$ cat src/rtl/wb_bus_arbiter.sv
// Shares one Wishbone master between the instruction and data buses of the core.
// One transaction in flight, dbus-first priority with alternation, and a bus timeout.
module wb_bus_arbiter #(
  parameter int TIMEOUT_CYCLES = 255,
  parameter int CNT_W          = 8
) (
  input  logic        clock,
  input  logic        reset,
  input  logic        io_ibus_req,
  input  logic [31:0] io_ibus_addr,
  output logic [31:0] io_ibus_inst,
  output logic        io_ibus_valid,
  input  logic        io_dbus_rd_en,
  input  logic        io_dbus_wr_en,
  input  logic [31:0] io_dbus_addr,
  input  logic [31:0] io_dbus_wdata,
  input  logic [3:0]  io_dbus_sel,
  output logic [31:0] io_dbus_rdata,
  output logic        io_dbus_valid,
  output logic        io_wb_cyc_o,
  output logic        io_wb_stb_o,
  output logic        io_wb_we_o,
  output logic [31:0] io_wb_adr_o,
  output logic [31:0] io_wb_dat_o,
  output logic [3:0]  io_wb_sel_o,
  input  logic [31:0] io_wb_dat_i,
  input  logic        io_wb_ack_i,
  input  logic        io_wb_err_i,
  output logic        io_bus_err,
  output logic [31:0] io_err_addr
);

  typedef enum logic [1:0] {IDLE, BUSY, RESP} state_t;

  localparam logic [CNT_W-1:0] CNT_LAST = CNT_W'(TIMEOUT_CYCLES - 1);

  state_t           state;
  logic [CNT_W-1:0] cnt;
  logic             last_dbus;
  logic             grant_dbus;
  logic             err_flag;

  logic dbus_pend;
  logic pick_dbus;
  logic timeout_hit;

  assign dbus_pend   = io_dbus_rd_en | io_dbus_wr_en;
  // Contested grants go to dbus unless dbus won the previous one.
  assign pick_dbus   = dbus_pend & (~io_ibus_req | ~last_dbus);
  assign timeout_hit = (TIMEOUT_CYCLES != 0) && (cnt == CNT_LAST);

  always_ff @(posedge clock or negedge reset) begin
    if (!reset) begin
      state         <= IDLE;
      cnt           <= '0;
      last_dbus     <= 1'b0;
      grant_dbus    <= 1'b0;
      err_flag      <= 1'b0;
      io_ibus_inst  <= '0;
      io_ibus_valid <= 1'b0;
      io_dbus_rdata <= '0;
      io_dbus_valid <= 1'b0;
      io_wb_cyc_o   <= 1'b0;
      io_wb_stb_o   <= 1'b0;
      io_wb_we_o    <= 1'b0;
      io_wb_adr_o   <= '0;
      io_wb_dat_o   <= '0;
      io_wb_sel_o   <= '0;
      io_bus_err    <= 1'b0;
      io_err_addr   <= '0;
    end else begin
      io_ibus_valid <= 1'b0;
      io_dbus_valid <= 1'b0;
      io_bus_err    <= 1'b0;
      case (state)
        IDLE: begin
          cnt <= '0;
          if (io_ibus_req || dbus_pend) begin
            grant_dbus  <= pick_dbus;
            last_dbus   <= pick_dbus;
            err_flag    <= 1'b0;
            io_wb_cyc_o <= 1'b1;
            io_wb_stb_o <= 1'b1;
            if (pick_dbus) begin
              io_wb_we_o  <= io_dbus_wr_en;
              io_wb_adr_o <= io_dbus_addr;
              io_wb_dat_o <= io_dbus_wdata;
              io_wb_sel_o <= io_dbus_sel;
            end else begin
              io_wb_we_o  <= 1'b0;
              io_wb_adr_o <= io_ibus_addr;
              io_wb_dat_o <= '0;
              io_wb_sel_o <= 4'hF;
            end
            state <= BUSY;
          end
        end
        BUSY: begin
          cnt <= cnt + CNT_W'(1);
          // Error wins over a simultaneous ack; the requester sees zero data.
          if (io_wb_err_i || timeout_hit) begin
            io_wb_cyc_o <= 1'b0;
            io_wb_stb_o <= 1'b0;
            if (grant_dbus) io_dbus_rdata <= '0;
            else            io_ibus_inst  <= '0;
            io_err_addr <= io_wb_adr_o;
            err_flag    <= 1'b1;
            state       <= RESP;
          end else if (io_wb_ack_i) begin
            io_wb_cyc_o <= 1'b0;
            io_wb_stb_o <= 1'b0;
            if (grant_dbus) io_dbus_rdata <= io_wb_we_o ? 32'h0 : io_wb_dat_i;
            else            io_ibus_inst  <= io_wb_dat_i;
            err_flag    <= 1'b0;
            state       <= RESP;
          end
        end
        RESP: begin
          cnt <= '0;
          if (grant_dbus) io_dbus_valid <= 1'b1;
          else            io_ibus_valid <= 1'b1;
          io_bus_err <= err_flag;
          state      <= IDLE;
        end
        default: state <= IDLE;
      endcase
    end
  end

endmodule

$ cat config.mk
export PLATFORM = ihp-sg13g2
export DESIGN_NAME = wb_bus_arbiter
export DESIGN_NICKNAME = d
export VERILOG_FILES = /design/src/rtl/wb_bus_arbiter.sv
export SDC_FILE = /design/constraint.sdc
export NUM_CORES = 1
export LEC_CHECK = 0
export ABC_AREA = 1
export BUFFER_PORTS_ARGS = -buffer_cell sg13g2_buf_2
export CORE_AREA = 18 18 204 207
export DETAILED_ROUTE_END_ITERATION = 10
export DIE_AREA = 0 0 222 225
export GPL_TIMING_DRIVEN = 0
export MAX_ROUTING_LAYER = Metal4
export PLACE_DENSITY = 0.82
export SLEW_MARGIN = 20
export SYNTH_ARGS = -nofsm -noshare
export SYNTH_HDL_FRONTEND = slang
export SYNTH_SLANG_ARGS = --single-unit
$ cat constraint.sdc
create_clock -name clock -period 1.4 [get_ports clock]
set_clock_uncertainty 0.2 [all_clocks]
set_input_delay 0 -clock clock [delete_from_list [all_inputs] [get_ports clock]]
set_output_delay 0 -clock clock [all_outputs]
set_load 0.03 [all_outputs]
==> results.toml <==
[run_status]
outcome = "finished with violations"
violations = "fanout limit, setup timing"

[die]
die_w_um = 222
die-area_um2 = 49950
die_height_um = 225
start_util_pct = 44.49
tapCellCount = 0
rows = 49
io-pin-count = 309
core_um2 = 34410

[detailed_routing]
route.metal4.wl_um = 9719
ant_nets = 0
first_pass_iters = 5
dr_total_vias = 10952
initialDrtViolationCount = 1282
drc = 0
wl_metal3_um = 25570
post_drt_wl_per_cell_um = 38.79
vias_per_cell = 6.618
finalWirelength_um = 64200
wl_metal2_um = 28910

[layout]
final_area_um2 = 25760
fin_util_pct = 74.88
fillerInstances = 1153
antenna_cells = 0
nets = 1785
syn_to_final_growth_pct = 68.31
drive_gt1_share_pct = 36.31
final-instance-count-excl-fill = 1655

[timing]
drv_fanout = 1
fin_crit_sh_pct = 107.5
slew_violations = 0
finalHoldViolations = 0
slew_headroom_pct = 87.79
rsz0062_at_grt = "yes"
worstMarginPinSlew_ps = 306.1
max_freq_ghz = 0.6643
setup_violations = 67
fin_crit_ps = 1505
setup-tns-final_ps = -1844
fin_ws_ps = -105.5
whs_ps = 41.09

[setup_path]
crit_type = "reg2reg"
cp-start-kind = "flip-flop"
crit_buf_inv = 8
critPathRequiredTime_ps = 1400
critPathArrivalTime_ps = 1510
endpoint_kind = "flip-flop"
path_max_fanout = 8
path_cells = "buf_8, inv_8, nor2_2, buf_8, buf_16, nand2_2, buf_8, buf_16, buf_4, buf_16, o21ai_1"
slowest_delay_ps = 190
slowest_stage = "dfrbpq_1"
critPathTopFamily = "buffers and inverters"

[hold_path]
hold_class = "in2async"

[grt]
grt-ovfl-total = 0
grt_pass1_wl_um = 83340
antenna_found_initial = 0
gr-usage-all-layers_pct = 20.56
grt_max_degree = 17
grt_pass1_vias = 10354

[yosys]
synth_mux_area_share_pct = 0
synth.largest_area_cell = "dfrbpq_1"
synth-main-ff-cell = "dfrbpq_1"
synth_area_leaders = "dfrbpq_1, nand2_1, o21ai_1"
synth_warnings = 1
synth-xor-area-share_pct = 0
synth_top_area_share_pct = 57.94
seq_area_frac_synth_pct = 57.94
synth_simple_gate_area_share_pct = 24.69
synth_cell_types = 26
synth_compound_area_share_pct = 7.341
synth.most_common_cell = "nand2_1"
yosys-top-cells-count = "nand2_1, dfrbpq_1, inv_1"
synth_comb_area_leader = "simple AND/OR/NAND/NOR gates"
syn_area_um2 = 15310
synth_seq_cells = 181
syn_nets = 1085
syn_avg_cell_area_um2 = 16.18
postSynthCellCount = 946

[cts]
cts_buffer_depth = 3
htreeDepth = 5
clkLatencyLatePin_ps = 380
ctsRootBufferMaster = "buf_8"
cts.sinks = 181
cts_tree = "built"
path_clk_slew_ps = 30
cts_buffers = 49

[pwr]
seq_power_share_pct = 40.3
cellInternalPower_mw = 17.72
clkPwrFrac_pct = 19.5
p_per_area_nw_per_um2 = 1052
p_leak_nw = 877.0
p_comb_share_pct = 40.2
p_sw_share_pct = 34.61
peakVddDrop_v = 0.05151
power_switching_mw = 9.379

[placement]
place_congestion = 0.7876
dp.cells = 1345
portBuffers = 308
placedInstanceArea_um2 = 18760
hpwl_um = 33060

[run]
maxCapViolations = 0
power by group through the flow:
| stage | Sequential, mW | Combinational, mW | Clock, mW |
|---|---|---|---|
| 4_1_cts | 10.6 | 9.02 | 5.10 |
| 5_1_grt | 11.0 | 11.3 | 5.47 |
| 2_1_floorplan | 12.3 | 2.86 | 0 |
| 3_5_place_dp | 10.6 | 7.80 | 0 |
| 6_report | 10.9 | 10.9 | 5.29 |
| 3_3_place_gp | 10.6 | 7.29 | 0 |
registers in the layout, indices dropped and copies added, names as in the netlist, 2 cells and up:
signal	flops
io_wb_sel_o	4
io_wb_dat_o	32
io_err_addr	32
cnt	8
io_ibus_inst	32
io_wb_adr_o	32
io_dbus_rdata	32
state	2
through the flow:
stage	power [mW]	setup WS (ps)
6_report	27.10	-105.5
5_1_grt	27.80	-213.4
4_1_cts	24.69	-12.68
3_5_place_dp	18.40	-647.8
3_3_place_gp	17.89	-1200
2_1_floorplan	15.16	193.5
worst paths after layout:
check | slack [ps] | from | endpoint | depth (start not counted)
hold / removal | 40 | reset | io_ibus_inst[4] | 3
max in group asynchronous | 110 | reset | io_err_addr[4] | 6
min in group clock | 60 | io_dbus_wr_en | io_wb_we_o | 4
setup reg to reg | -110 | state[0] | io_err_addr[24] | 11
setup / recovery | -110 | state[0] | io_err_addr[24] | 11
hold reg to reg | 90 | io_err_addr[28] | io_err_addr[28] | 2
routing by layer:
layer   track usage [%]  share of wire, %  up-vias
Metal1                -                 -     4552
Metal2            35.59                45     5214
Metal3            21.86                40     1186
Metal4            3.921                15        0
Metal5                -                 0        -
cell usage in the layout, fill, tap and decap left out, drive strengths merged:
master         n
buf          557
nand2        303
dlygate4sd3  208
dfrbpq       181
inv          130
o21ai         73
nor2          44
nor3          40
a22oi         36
nor2b         34
nand4         33
nand3          5
a21oi          5
and2           2
a21o           2
and3           1
or2            1
final cells by class:
cell class / instances / area [µm²] / area share, %
flip-flops and latches: 181 / 8881 / 34.47
repair buffers: 652 / 8196 / 31.81
multi-input cells: 579 / 5245 / 20.36
clock buffers: 49 / 1504 / 5.838
plain buffers: 64 / 1198 / 4.648
inverters: 119 / 678.6 / 2.634
clock inverters: 11 / 59.88 / 0.2324
repair_timing:
item | in CTS | in global routing
pin swaps | 9 | 31
resized for setup | 119 | 157
setup buffers | 23 | 23
setup endpoints to repair | 169 | 149
hold endpoints to repair | 145 | 0
hold buffers | 208 | 0
cells by family after synthesis:
family | after synthesis
flip-flops | 181
AO/OA/AOI/OAI | 116
AND/OR/NAND/NOR | 463
buffers and inverters | 186
worst register-to-register path: stages (launching register included):
cell	delay, ps
dfrbpq_1	190
buf_8	90
inv_8	30
nor2_2	70
buf_8	90
buf_16	70
nand2_2	70
buf_8	100
buf_16	80
buf_4	90
buf_16	80
o21ai_1	180
Note: power is estimated with default switching activity, not from simulation.
